==> config.mk <==
export PLATFORM = asap7
export DESIGN_NAME = mem_arbiter
export DESIGN_NICKNAME = d
export VERILOG_FILES = /design/src/rtl/mem_arbiter_pkg.sv /design/src/rtl/rr_arbiter2.sv /design/src/rtl/mem_arbiter.sv
export SDC_FILE = /design/constraint.sdc
export NUM_CORES = 1
export LEC_CHECK = 0
export BUFFER_PORTS_ARGS = -buffer_cell BUFx2_ASAP7_75t_R
export CAP_MARGIN = 40
export CORE_ASPECT_RATIO = 1.75
export CORE_MARGIN = 1
export CORE_UTILIZATION = 55
export CORNER = TC
export DETAILED_ROUTE_END_ITERATION = 7
export GPL_TIMING_DRIVEN = 0
export PLACE_DENSITY = 0.88
export SLEW_MARGIN = 30
export SYNTH_ARGS = -nofsm -noshare
export SYNTH_HDL_FRONTEND = slang
export SYNTH_SLANG_ARGS = --single-unit
==> constraint.sdc <==
# times in ps, capacitances in fF
create_clock -name clk -period 510 [get_ports clk]
set_clock_uncertainty 20 [all_clocks]
set_input_delay 102 -clock clk [delete_from_list [all_inputs] [get_ports clk]]
set_output_delay 102 -clock clk [all_outputs]
set_load 5 [all_outputs]
==> src/rtl/mem_arbiter_pkg.sv <==
// Shared encodings for the instruction/data cache memory arbiter.
// Request flags and FSM state encodings live here so every file agrees on them.
package mem_arbiter_pkg;

  localparam logic [1:0] RW_NONE  = 2'b00;
  localparam logic [1:0] RW_READ  = 2'b01;
  localparam logic [1:0] RW_WRITE = 2'b10;

  typedef enum logic [1:0] {
    ST_IDLE  = 2'd0,
    ST_ISSUE = 2'd1,
    ST_WAIT  = 2'd2,
    ST_RESP  = 2'd3
  } state_t;

  // 2'b11 is not a request; only a pure read or pure write counts
  function automatic logic rw_valid(input logic [1:0] flag);
    return (flag == RW_READ) || (flag == RW_WRITE);
  endfunction

endpackage

==> src/rtl/rr_arbiter2.sv <==
// Two-requester round-robin grant (icache vs dcache) with a last-grant register
// that only moves when the owning transaction completes.
module rr_arbiter2 #(
  parameter bit DCACHE_FIRST = 1'b1
) (
  input  logic clk,
  input  logic rst,
  input  logic i_req_ic,
  input  logic i_req_dc,
  input  logic i_update,
  input  logic i_upd_dc,
  output logic o_grant_dc
);

  logic r_last_dc;

  // Seeding last-grant with the other port makes the preferred port win the first tie
  always_ff @(posedge clk) begin
    if (!rst) begin
      r_last_dc <= ~DCACHE_FIRST;
    end else if (i_update) begin
      r_last_dc <= i_upd_dc;
    end
  end

  assign o_grant_dc = i_req_dc & (~i_req_ic | ~r_last_dc);

endmodule

==> src/rtl/mem_arbiter.sv <==
// Arbitrates icache and dcache requests onto a single memory port.
// All outputs are registered; one transaction is in flight at a time.
module mem_arbiter
  import mem_arbiter_pkg::*;
#(
  parameter int ADDR_W       = 32,
  parameter int DATA_W       = 32,
  parameter int DCACHE_FIRST = 1
) (
  input  logic              clk,
  input  logic              rst,
  input  logic [1:0]        ic_rw_flag,
  input  logic [ADDR_W-1:0] ic_addr,
  input  logic [DATA_W-1:0] ic_write_data,
  input  logic [3:0]        ic_write_mask,
  output logic [DATA_W-1:0] ic_read_data,
  output logic              ic_busy,
  output logic              ic_done,
  input  logic [1:0]        dc_rw_flag,
  input  logic [ADDR_W-1:0] dc_addr,
  input  logic [DATA_W-1:0] dc_write_data,
  input  logic [3:0]        dc_write_mask,
  output logic [DATA_W-1:0] dc_read_data,
  output logic              dc_busy,
  output logic              dc_done,
  output logic [1:0]        mem_rw_flag,
  output logic [ADDR_W-1:0] mem_addr,
  output logic [DATA_W-1:0] mem_write_data,
  output logic [3:0]        mem_write_mask,
  input  logic [DATA_W-1:0] mem_read_data,
  input  logic              mem_busy,
  input  logic              mem_done
);

  state_t r_state;
  state_t w_state_next;

  logic              r_gnt_dc;
  logic              r_is_read;
  logic [1:0]        r_mem_rw_flag;
  logic [ADDR_W-1:0] r_mem_addr;
  logic [DATA_W-1:0] r_mem_write_data;
  logic [3:0]        r_mem_write_mask;
  logic [DATA_W-1:0] r_ic_read_data;
  logic [DATA_W-1:0] r_dc_read_data;
  logic              r_ic_busy;
  logic              r_dc_busy;
  logic              r_ic_done;
  logic              r_dc_done;

  logic w_ic_req;
  logic w_dc_req;
  logic w_grant_dc;
  logic w_update;
  logic w_complete;
  logic w_start;

  assign w_ic_req = rw_valid(ic_rw_flag);
  assign w_dc_req = rw_valid(dc_rw_flag);
  assign w_start  = (r_state == ST_IDLE) && (w_ic_req || w_dc_req);
  assign w_update = (r_state == ST_RESP);

  rr_arbiter2 #(
    .DCACHE_FIRST (DCACHE_FIRST != 0)
  ) u_rr (
    .clk        (clk),
    .rst        (rst),
    .i_req_ic   (w_ic_req),
    .i_req_dc   (w_dc_req),
    .i_update   (w_update),
    .i_upd_dc   (r_gnt_dc),
    .o_grant_dc (w_grant_dc)
  );

  always_comb begin
    w_state_next = r_state;
    w_complete   = 1'b0;
    case (r_state)
      ST_IDLE:  if (w_ic_req || w_dc_req) w_state_next = ST_ISSUE;
      ST_ISSUE: begin
        // Memory may accept and finish in the same cycle, skipping WAIT
        if (!mem_busy) begin
          w_complete   = mem_done;
          w_state_next = mem_done ? ST_RESP : ST_WAIT;
        end
      end
      ST_WAIT: begin
        if (mem_done) begin
          w_complete   = 1'b1;
          w_state_next = ST_RESP;
        end
      end
      ST_RESP:  w_state_next = ST_IDLE;
      default:  w_state_next = ST_IDLE;
    endcase
  end

  always_ff @(posedge clk) begin
    if (!rst) begin
      r_state          <= ST_IDLE;
      r_gnt_dc         <= 1'b0;
      r_is_read        <= 1'b0;
      r_mem_rw_flag    <= RW_NONE;
      r_mem_addr       <= '0;
      r_mem_write_data <= '0;
      r_mem_write_mask <= '0;
      r_ic_read_data   <= '0;
      r_dc_read_data   <= '0;
      r_ic_busy        <= 1'b0;
      r_dc_busy        <= 1'b0;
      r_ic_done        <= 1'b0;
      r_dc_done        <= 1'b0;
    end else begin
      r_state <= w_state_next;
      // The mem_* registers double as the latched copy of the granted request
      if (w_start) begin
        r_gnt_dc         <= w_grant_dc;
        r_is_read        <= w_grant_dc ? (dc_rw_flag == RW_READ) : (ic_rw_flag == RW_READ);
        r_mem_rw_flag    <= w_grant_dc ? dc_rw_flag    : ic_rw_flag;
        r_mem_addr       <= w_grant_dc ? dc_addr       : ic_addr;
        r_mem_write_data <= w_grant_dc ? dc_write_data : ic_write_data;
        r_mem_write_mask <= w_grant_dc ? dc_write_mask : ic_write_mask;
        r_ic_busy        <= 1'b1;
        r_dc_busy        <= 1'b1;
      end
      if ((r_state == ST_ISSUE) && !mem_busy) begin
        r_mem_rw_flag <= RW_NONE;
      end
      if (w_complete) begin
        if (r_gnt_dc) begin
          r_dc_done <= 1'b1;
          r_dc_busy <= 1'b0;
          if (r_is_read) r_dc_read_data <= mem_read_data;
        end else begin
          r_ic_done <= 1'b1;
          r_ic_busy <= 1'b0;
          if (r_is_read) r_ic_read_data <= mem_read_data;
        end
      end
      if (r_state == ST_RESP) begin
        r_ic_done <= 1'b0;
        r_dc_done <= 1'b0;
        r_ic_busy <= 1'b0;
        r_dc_busy <= 1'b0;
      end
    end
  end

  assign ic_read_data   = r_ic_read_data;
  assign ic_busy        = r_ic_busy;
  assign ic_done        = r_ic_done;
  assign dc_read_data   = r_dc_read_data;
  assign dc_busy        = r_dc_busy;
  assign dc_done        = r_dc_done;
  assign mem_rw_flag    = r_mem_rw_flag;
  assign mem_addr       = r_mem_addr;
  assign mem_write_data = r_mem_write_data;
  assign mem_write_mask = r_mem_write_mask;

endmodule

==> flow_summary.json, run 1 <==
{
  "timing.hold.ws_ps": 28.1,
  "p_per_area_nw_per_um2": 7720,
  "cp_slowest_cell": "DFFHQNx1",
  "final_nets": 1303,
  "yosysTopAreaCell": "DFFHQNx1",
  "ir_drop_v": 0.00401,
  "via_count": 7966,
  "die_width_um": 12.4,
  "fmax_ghz": 3.21,
  "die_h_um": 20.1,
  "grt_pass1_wl_um": 3940,
  "path_clk_slew_ps": 16,
  "synth_comb_area_leader": "compound AO/OA/AOI/OAI gates",
  "fp-row-count": 66,
  "synth_top_area_share_pct": 40.4,
  "wl_per_cell_um": 1.99,
  "tritoncts": "done",
  "firstDrtPassIters": 4,
  "synth_warnings": 1,
  "stdcell_count": 1272,
  "min_path_type": "in2reg",
  "start_kind": "flip-flop",
  "cts_setup_buffers": 0,
  "syn_area_per_cell_um2": 0.130,
  "numCtsBuffers": 17,
  "synth_xor_area_share_pct": 0.466,
  "synthTopCellsByArea": "DFFHQNx1, AOI221x1, OA211x2",
  "initial_core_util_pct": 56.1,
  "clkSinkCount": 143,
  "syn_inst": 795,
  "ctsResizeCount": 0,
  "total_power_mw": 1.05,
  "synth-simple-area-share_pct": 19.1,
  "gp_congestion": 0.581,
  "critPathMaxStageDelay_ps": 56,
  "port_buffers": 313,
  "io_pins": 314,
  "crit_fanout": 2,
  "cp_num_buf_inv": 2,
  "grt_overflow_total": 0,
  "fin_util_pct": 73.7,
  "setup_tns_ps": 0,
  "n_antenna_cell": 0,
  "syn_area_um2": 103,
  "synth.yosys.seq_area_share_pct": 40.4,
  "grt_pass1_vias": 8176,
  "status": "finished clean",
  "end_kind": "output port",
  "synth_fp_nets": 971,
  "ys_ff_latch": 143,
  "hpwl_um": 2110,
  "final_layout_size_suffix_gt1_share_pct": 48.9,
  "critPathKind": "reg2out",
  "grt_setup_unrepaired": "false",
  "holdBufCountCts": 0,
  "synth_fa_ha_area_share_pct": 0,
  "max_slew_margin_pct": 63.5,
  "maxCapViolCount": 0,
  "gr-usage-all-layers_pct": 12.5,
  "drt-initial-drc-count": 68,
  "required_ps": 388,
  "crit_arrival_ps": 190,
  "ant_nets": 0,
  "cts_root_buf": "BUFx4",
  "clockBufferDepth": 2,
  "clock_latency_ps": 84,
  "grt_max_degree": 17,
  "numPlacedInstances": 1240,
  "coreArea_um2": 184,
  "wirelength_um": 2530,
  "path_cells": "INVx1 > BUFx2",
  "htreeDepth": 4,
  "synth.distinct_cells": 23,
  "cp_top_family": "flip-flops",
  "post_drt_via_cell_ratio": 6.26,
  "slew_violations": 0,
  "worst_pin_slew_ps": 117,
  "leakagePower_nw": 117,
  "min_period_ps": 312,
  "syn_to_final_growth_pct": 31.2,
  "dieArea_um2": 249,
  "drc": 0,
  "synth_compound_area_share_pct": 28.1,
  "setup_viol_count_final": 0,
  "fin_crit_sh_pct": 61.1,
  "hold_viol": 0
}
worst register-to-register path, stage delays in order (launching register included):
cell	delay (ps)
DFFHQNx1	73
INVx3	13
OR3x1	31
BUFx6f	23
AOI21x1	56
BUFx6f	42
AOI221x1	23
where the power goes:
part / leakage [nW] / internal, mW / switching, mW / total (mW)
Clock: 8.08 / 0.202 / 0.140 / 0.342
Combinational: 76.7 / 0.135 / 0.164 / 0.299
Sequential: 31.9 / 0.381 / 0.0224 / 0.403
Yosys cell counts:
cell,n
DFFHQNx1,143
INVx1,143
NAND2x1,81
AO21x1,73
OA211x2,71
AND2x2,68
NOR2x1,65
AOI221x1,64
BUFx2,45
BUFx6f,14
AOI21x1,6
BUFx3,4
AND4x1,3
OR3x1,3
AND4x2,2
AO211x2,2
XNOR2x2,2
AND3x1,1
BUFx12f,1
INVx3,1
OA21x2,1
OR2x4,1
XOR2x2,1
worst paths after layout:
| path | endpoint | slack (ps) | startpoint | cells past startpoint |
|---|---|---|---|---|
| min | ic_read_data[12]$_SDFFE_PN0P_ | 28 | mem_read_data[12] | 3 |
| max reg2reg | dc_read_data[16]$_SDFFE_PN0P_ | 218 | r_state[1]$_SDFFE_PN0P_ | 6 |
| max | ic_read_data[28] | 198 | ic_read_data[28]$_SDFFE_PN0P_ | 2 |
| min reg2reg | ic_done$_SDFFE_PP0P_ | 33 | ic_done$_SDFFE_PP0P_ | 1 |
registers in the layout, summed over array words and instances (netlist names):
signal          count
dc_busy             1
dc_done             1
dc_read_data       32
ic_busy             1
ic_done             1
ic_read_data       32
mem_addr           32
mem_rw_flag         2
mem_write_data     32
mem_write_mask      4
r_gnt_dc            1
r_is_read           1
r_state             2
u_rr.r_last_dc      1
placed cells by master (no fill, tap or decap), types with 4 or more instances in the layout:
cell type and n:
BUFx2 359, INVx1 143, DFFHQNx1 143, NAND2x1 81
AO21x1 73, OA211x2 71, AND2x2 68, NOR2x1 65
AOI221x1 64, BUFx10 17, BUFx6f 14, AOI21x1 6
INVx3 5, BUFx3 4, INVx5 4
layout make-up:
class	instances	area (um2)
multi-input combinational	444	49.2
fill	896	48.4
sequential	143	41.7
timing repair buffer	313	22.8
inverter	144	6.33
buffer	64	5.93
clock buffer	23	4.75
tap	132	3.85
clock inverter	9	0.816
logic make-up after synthesis:
family / after synthesis
buffers and inverters: 208
XOR/XNOR: 3
AND/OR/NAND/NOR: 224
AO/OA/AOI/OAI: 217
flip-flops: 143
metal layers:
metal	up-vias	routed length (um)	GRT usage (%)
M7	-	0	0
M6	0	0	0
M5	0	283	9.30
M4	221	259	5.85
M3	495	1240	25.7
M2	3966	748	20.5
M1	3284	-	-
through the flow:
step                      instance area, um2  setup slack [ps]
after detailed placement                 130               146
after global placement                   130               147
after CTS                                135               197
final                                    135               198
after floorplan                          103               193
after global routing                     135               190
(Power assumes the default switching activity.)
==> inputs of run 2 (changes only) <==
--- a/config.mk
+++ b/config.mk
@@ -5,15 +5,16 @@
 export SDC_FILE = /design/constraint.sdc
 export NUM_CORES = 1
 export LEC_CHECK = 0
+export ABC_AREA = 1
 export BUFFER_PORTS_ARGS = -buffer_cell BUFx2_ASAP7_75t_R
 export CAP_MARGIN = 40
 export CORE_ASPECT_RATIO = 1.75
 export CORE_MARGIN = 1
-export CORE_UTILIZATION = 55
+export CORE_UTILIZATION = 52
 export CORNER = TC
 export DETAILED_ROUTE_END_ITERATION = 7
 export GPL_TIMING_DRIVEN = 0
-export PLACE_DENSITY = 0.88
+export PLACE_DENSITY = 0.83
 export SLEW_MARGIN = 30
 export SYNTH_ARGS = -nofsm -noshare
 export SYNTH_HDL_FRONTEND = slang
==> constraint.sdc (replaced) <==
# times in ps, capacitances in fF
create_clock -name clk -period 292 [get_ports clk]
set_clock_uncertainty 20 [all_clocks]
set_input_delay 58.4 -clock clk [delete_from_list [all_inputs] [get_ports clk]]
set_output_delay 58.4 -clock clk [all_outputs]
set_load 5 [all_outputs]
==> run 2 against run 1 <==
Effect of this change:
- sequential share of layout area down 6.4 points
- setup slack worse by 190 ps
- core utilization grew 5.3 points
- routed wire length grew 41%
- critical path depth grew 6
- final cell count up 34%
- synthesized cell count rose by 11%
- first-iteration DRC count is 15% higher
- critical path type is now reg2reg
- highest routed layer is now M7
==> flow_summary.json, run 2 <==
{
  "fp-row-count": 72,
  "start_kind": "flip-flop",
  "end_kind": "flip-flop",
  "numCtsBuffers": 17,
  "grt_setup_unrepaired": "false",
  "via_count": 10955,
  "maxCapViolCount": 0,
  "drt-initial-drc-count": 78,
  "design_area_um2": 171,
  "final_layout_size_suffix_gt1_share_pct": 48.8,
  "clockBufferDepth": 2,
  "final_cell_mix": "BUFx2, AOI21x1, INVx1",
  "cp_top_family": "buffers and inverters",
  "synth_ff_type": "DFFHQNx1",
  "yosysTopAreaCell": "DFFHQNx1",
  "syn_area_per_cell_um2": 0.129,
  "syn_to_final_growth_pct": 49.7,
  "layout_commonest_cell": "BUFx2",
  "hold_viol": 0,
  "htreeDepth": 4,
  "path_clk_slew_ps": 15,
  "synthTopCellsByArea": "DFFHQNx1, AOI21x1, NAND3x1",
  "grt_overflow_total": 0,
  "cp_slowest_cell": "DFFHQNx1",
  "grt_max_degree": 17,
  "fin_crit_sh_pct": 97.5,
  "leakagePower_nw": 150,
  "min_path_type": "in2reg",
  "status": "finished clean",
  "io_pins": 314,
  "yosysMostFrequentCell": "AOI21x1",
  "clock_latency_ps": 84,
  "setup_viol_count_final": 0,
  "hpwl_um": 2240,
  "cp_num_buf_inv": 5,
  "critPathKind": "reg2reg",
  "placed_cell_area_um2": 141,
  "wl_per_cell_um": 2.09,
  "path_common_cell": "BUFx2",
  "die_width_um": 13.2,
  "pre_cts_ws_ps": -8.76,
  "critPathMaxStageDelay_ps": 57,
  "clkSinkCount": 143,
  "tritoncts": "done",
  "ir_drop_v": 0.00634,
  "synth.yosys.seq_area_share_pct": 36.5,
  "crit_fanout": 10,
  "worst_pin_slew_ps": 80.7,
  "setup_tns_ps": 0,
  "syn_area_um2": 114,
  "p_per_area_nw_per_um2": 11100,
  "gr-usage-all-layers_pct": 14.1,
  "grt_pass1_vias": 10545,
  "port_buffers": 313,
  "min_period_ps": 285,
  "post_drt_via_cell_ratio": 6.41,
  "fmax_ghz": 3.51,
  "final_nets": 1728,
  "grt_pass1_wl_um": 5130,
  "dieArea_um2": 285,
  "max_slew_margin_pct": 74.8,
  "wirelength_um": 3580,
  "ys_ff_latch": 143,
  "ant_nets": 0,
  "cts_root_buf": "BUFx4",
  "path_cells": "INVx1 > AO21x1 > BUFx6f > INVx4 > BUFx2 > NAND2x1 > AOI21x1 > BUFx2",
  "synth_top_area_share_pct": 36.5,
  "drc": 0,
  "syn_inst": 886,
  "synth_warnings": 1,
  "timing.hold.ws_ps": 4.88,
  "timing.final.ws_setup_ps": 7.17,
  "die_h_um": 21.6,
  "slew_violations": 0,
  "coreArea_um2": 216,
  "firstDrtPassIters": 4,
  "crit_arrival_ps": 337,
  "synth.distinct_cells": 24,
  "async_flop_share_pct": 0,
  "synth_fp_nets": 1062,
  "yosys-top-cells-count": "AOI21x1, INVx1, DFFHQNx1",
  "initial_core_util_pct": 52.8,
  "gp_congestion": 0.572,
  "total_power_mw": 1.90,
  "required_ps": 344,
  "n_antenna_cell": 0
}
run 2: cell types whose count changed in the layout (fill, tap and decap cells not counted), moves of 9 or more:
| cell | delta |
|---|---|
| OA211x2 | -70 |
| NAND3x1 | +65 |
| AND2x2 | -63 |
| BUFx4f | +9 |
| OAI21x1 | +69 |
| NOR2x1 | -57 |
| AOI221x1 | -64 |
| BUFx2 | +331 |
| AOI21x1 | +201 |
run 2: tightest hold or removal path, stage by stage:
cell     delay, ps
BUFx2           15
BUFx2           21
NAND3x1         18
AOI21x1          9
run 2: cell families after synthesis:
| family | share of synthesized area (%) |
|---|---|
| AO/OA/AOI/OAI | 34.3 |
| AND/OR/NAND/NOR | 16.5 |
| flip-flops | 36.5 |
| buffers and inverters | 12.1 |
| XOR/XNOR | 0.588 |
run 2: stage by stage:
step                cells  util, %
floorplan             886        -
global placement     1343     65.3
detailed placement   1343     65.3
CTS                  1651     76.9
global route         1709     79.0
finish               1709     79.0
run 2: path summary, 6_finish.rpt:
| check | from | endpoint | slack (ps) | cells after the start |
|---|---|---|---|---|
| setup / recovery | u_rr.r_last_dc$_SDFFE_PN0P_ | mem_write_mask[3]$_SDFFE_PN0P_ | 7 | 8 |
| hold / removal | mem_read_data[6] | dc_read_data[6]$_SDFFE_PN0P_ | 5 | 4 |
| setup reg to reg | u_rr.r_last_dc$_SDFFE_PN0P_ | mem_write_mask[3]$_SDFFE_PN0P_ | 7 | 8 |
| hold reg to reg | ic_read_data[15]$_SDFFE_PN0P_ | ic_read_data[15]$_SDFFE_PN0P_ | 43 | 3 |
run 2: report_power, final:
group	total (mW)	switching, mW	internal, mW
combinational	0.649	0.383	0.266
sequential	0.687	0.0304	0.657
clock	0.565	0.227	0.338
total	1.90	0.641	1.26
run 2: metal layers:
layer  share of wire [%]  global-route usage, %  up-vias  wire length [um]
M1                     -                      -     4197                 -
M2                    28                   24.0     5641              1020
M3                    54                   32.4      880              1950
M4                    10                   5.44      233               374
M5                   6.6                   6.62        2               236
M6                     0                      0        2                 0
M7                 0.084                      0        -                 3
run 2: area by class of cell:
cell class | instances | area [um2]
repair buffers | 647 | 47.4
fillers | 877 | 45.4
clock buffers | 29 | 4.91
well taps | 144 | 4.20
plain buffers | 72 | 7.10
multi-input cells | 520 | 58.7
clock inverters | 3 | 0.219
flip-flops and latches | 143 | 41.7
inverters | 151 | 6.66
run 2: what timing repair did:
item	4_1_cts	5_1_grt
endpoints found under the hold margin	139	52
hold buffers	276	52
endpoints found under the setup margin	0	82
setup buffers	0	6
resized for setup	0	0
==> inputs of run 3 (changes only) <==
==> constraint.sdc (replaced) <==
# times in ps, capacitances in fF
create_clock -name clk -period 292 [get_ports clk]
set_clock_uncertainty 20 [all_clocks]
set_input_delay 14.6 -clock clk [delete_from_list [all_inputs] [get_ports clk]]
set_output_delay 14.6 -clock clk [all_outputs]
set_load 5 [all_outputs]
==> run 3 against run 2 <==
Effect of this change:
- the run now ends with negative hold slack, negative setup slack unresolved
- routed wire length grew 23%
- sequential share of layout area shrank 2.6 points
- combinational power grew 8.5%
- clock power is essentially flat
- largest cell class is now buffers
- largest power group is now combinational cells
==> flow_summary.json, run 3 (synthesis gave the netlist of run 2 again) <==
{
  "htreeDepth": 4,
  "gp_congestion": 0.572,
  "tritoncts": "done",
  "crit_fanout": 10,
  "setup_tns_ps": -2.19,
  "wirelength_um": 4390,
  "cp_num_buf_inv": 6,
  "wl_per_cell_um": 2.21,
  "hpwl_um": 2240,
  "fp-row-count": 72,
  "maxCapViolCount": 0,
  "cp.depth": 9,
  "required_ps": 344,
  "cp_slowest_cell": "DFFHQNx1",
  "timing.hold.ws_ps": -33.9,
  "clockBufferDepth": 2,
  "ir_drop_v": 0.00707,
  "rr_endpoint": "mem_addr[1]$_SDFFE_PN0P_",
  "dieArea_um2": 285,
  "fin_crit_sh_pct": 101,
  "final_nets": 2006,
  "port_buffers": 313,
  "cts_root_buf": "BUFx4",
  "leakagePower_nw": 170,
  "cp_top_family": "buffers and inverters",
  "final_cell_mix": "BUFx2, AOI21x1, INVx1",
  "drt-initial-drc-count": 137,
  "r2r_cells": 9,
  "clock_latency_ps": 86,
  "min_path_type": "in2reg",
  "status": "complete, but fails checks",
  "end_kind": "flip-flop",
  "setup_viol_count_final": 1,
  "fmax_ghz": 3.40,
  "critPathKind": "reg2reg",
  "path_cells": "INVx1 > AO21x1 > BUFx6f > INVx4 > BUFx3 > NAND2x1 > BUFx2 > AOI21x1 > BUFx2",
  "layout_commonest_cell": "BUFx2",
  "reg2reg_from": "u_rr.r_last_dc$_SDFFE_PN0P_",
  "final_layout_size_suffix_gt1_share_pct": 56.5,
  "slew_violations": 0,
  "grt_max_degree": 17,
  "clkSinkCount": 143,
  "min_period_ps": 294,
  "grt_pass1_vias": 10467,
  "startpoint": "u_rr.r_last_dc$_SDFFE_PN0P_",
  "firstDrtPassIters": 4,
  "io_pins": 314,
  "crit_arrival_ps": 347,
  "nFillCells": 679,
  "die_width_um": 13.2,
  "die_h_um": 21.6,
  "p_per_area_nw_per_um2": 10300,
  "hold_viol": 55,
  "start_kind": "flip-flop",
  "grt_pass1_wl_um": 5140,
  "multiInputGateArea_um2": 58.7,
  "placed_cell_area_um2": 141,
  "via_count": 12710,
  "initial_core_util_pct": 52.8,
  "path_clk_slew_ps": 15,
  "failed_checks": "negative hold slack, negative setup slack",
  "path_common_cell": "BUFx2",
  "critPathMaxStageDelay_ps": 59,
  "n_antenna_cell": 0,
  "syn_to_final_growth_pct": 67.4,
  "ctsResizeCount": 0,
  "worst_pin_slew_ps": 82.8,
  "timing.final.ws_setup_ps": -2.19,
  "endpoint": "mem_addr[1]$_SDFFE_PN0P_",
  "coreArea_um2": 216,
  "grt_overflow_total": 0,
  "pre_cts_ws_ps": -0.699,
  "design_area_um2": 191,
  "post_drt_via_cell_ratio": 6.40,
  "seqCellArea_um2": 41.7,
  "numCtsBuffers": 17,
  "gr-usage-all-layers_pct": 14.2,
  "max_slew_margin_pct": 74.1,
  "drc": 0,
  "ant_nets": 0,
  "r2r_slack_ps": -2
}
## run 3: cell count changes in the layout (fill, tap and decap cells not counted), sizes merged
cell | before | now
BUF | 748 | 1026
## run 3: routing by layer
| metal | share of wire (%) | GRT usage (%) | wire length, um | vias to the layer above |
|---|---|---|---|---|
| M1 | - | - | - | 4754 |
| M2 | 27 | 23.8 | 1200 | 6502 |
| M3 | 54 | 33.0 | 2350 | 1137 |
| M4 | 11 | 5.72 | 477 | 311 |
| M5 | 8.0 | 6.13 | 350 | 4 |
| M6 | 0.023 | 0 | 1 | 2 |
| M7 | 0.091 | 0 | 4 | - |
## run 3: cell type report
type	count	share of cell area, %
Timing Repair Buffer	925	35.4
Multi-Input combinational cell	520	30.7
Buffer	72	3.72
Clock buffer	29	2.57
Sequential cell	143	21.8
Tap cell	144	2.20
Clock inverter	3	0.114
Inverter	151	3.49
## run 3: where the power goes
group / switching, mW / leakage [nW] / internal, mW
Clock: 0.229 / 7.27 / 0.338
Sequential: 0.0336 / 31.9 / 0.657
Combinational: 0.405 / 130 / 0.299
Total: 0.667 / 170 / 1.29
## run 3: what timing repair did
action | CTS | global route
setup endpoints to repair | 0 | 60
setup buffers | 0 | 2
hold endpoints to repair | 142 | 84
hold buffers | 276 | 334
## run 3: worst register-to-register path: stages, from the launching register on
cell	delay, ps
DFFHQNx1	59
INVx1	25
AO21x1	29
BUFx6f	23
INVx4	17
BUFx3	37
NAND2x1	18
BUFx2	24
AOI21x1	11
BUFx2	20
## run 3: worst min-delay path by stage
stage / startpoint / slack [ps] / cells after the start / endpoint
finish: ic_write_data[31] / -34 / 5 / mem_write_data[31]$_SDFFE_PN0P_
global placement: ic_write_data[29] / 21 / 3 / mem_write_data[29]$_SDFFE_PN0P_
CTS: dc_addr[7] / -73 / 3 / mem_addr[7]$_SDFFE_PN0P_
floorplan: ic_addr[0] / 3 / 2 / mem_addr[0]$_SDFFE_PN0P_
global route: ic_write_data[31] / -37 / 5 / mem_write_data[31]$_SDFFE_PN0P_
detailed placement: ic_write_data[26] / 22 / 3 / mem_write_data[26]$_SDFFE_PN0P_
## run 3: through the flow
stage | std cells | util [%] | hold WS [ps] | power, mW
final | 1987 | 88.3 | -33.9 | 1.96
after floorplan | 886 | - | 2.93 | 1.08
after detailed placement | 1343 | 65.3 | 21.5 | 1.22
after global placement | 1343 | 65.3 | 21.1 | 1.22
after global routing | 1987 | 88.3 | -37.3 | 2.00
after CTS | 1651 | 76.9 | -72.7 | 1.83
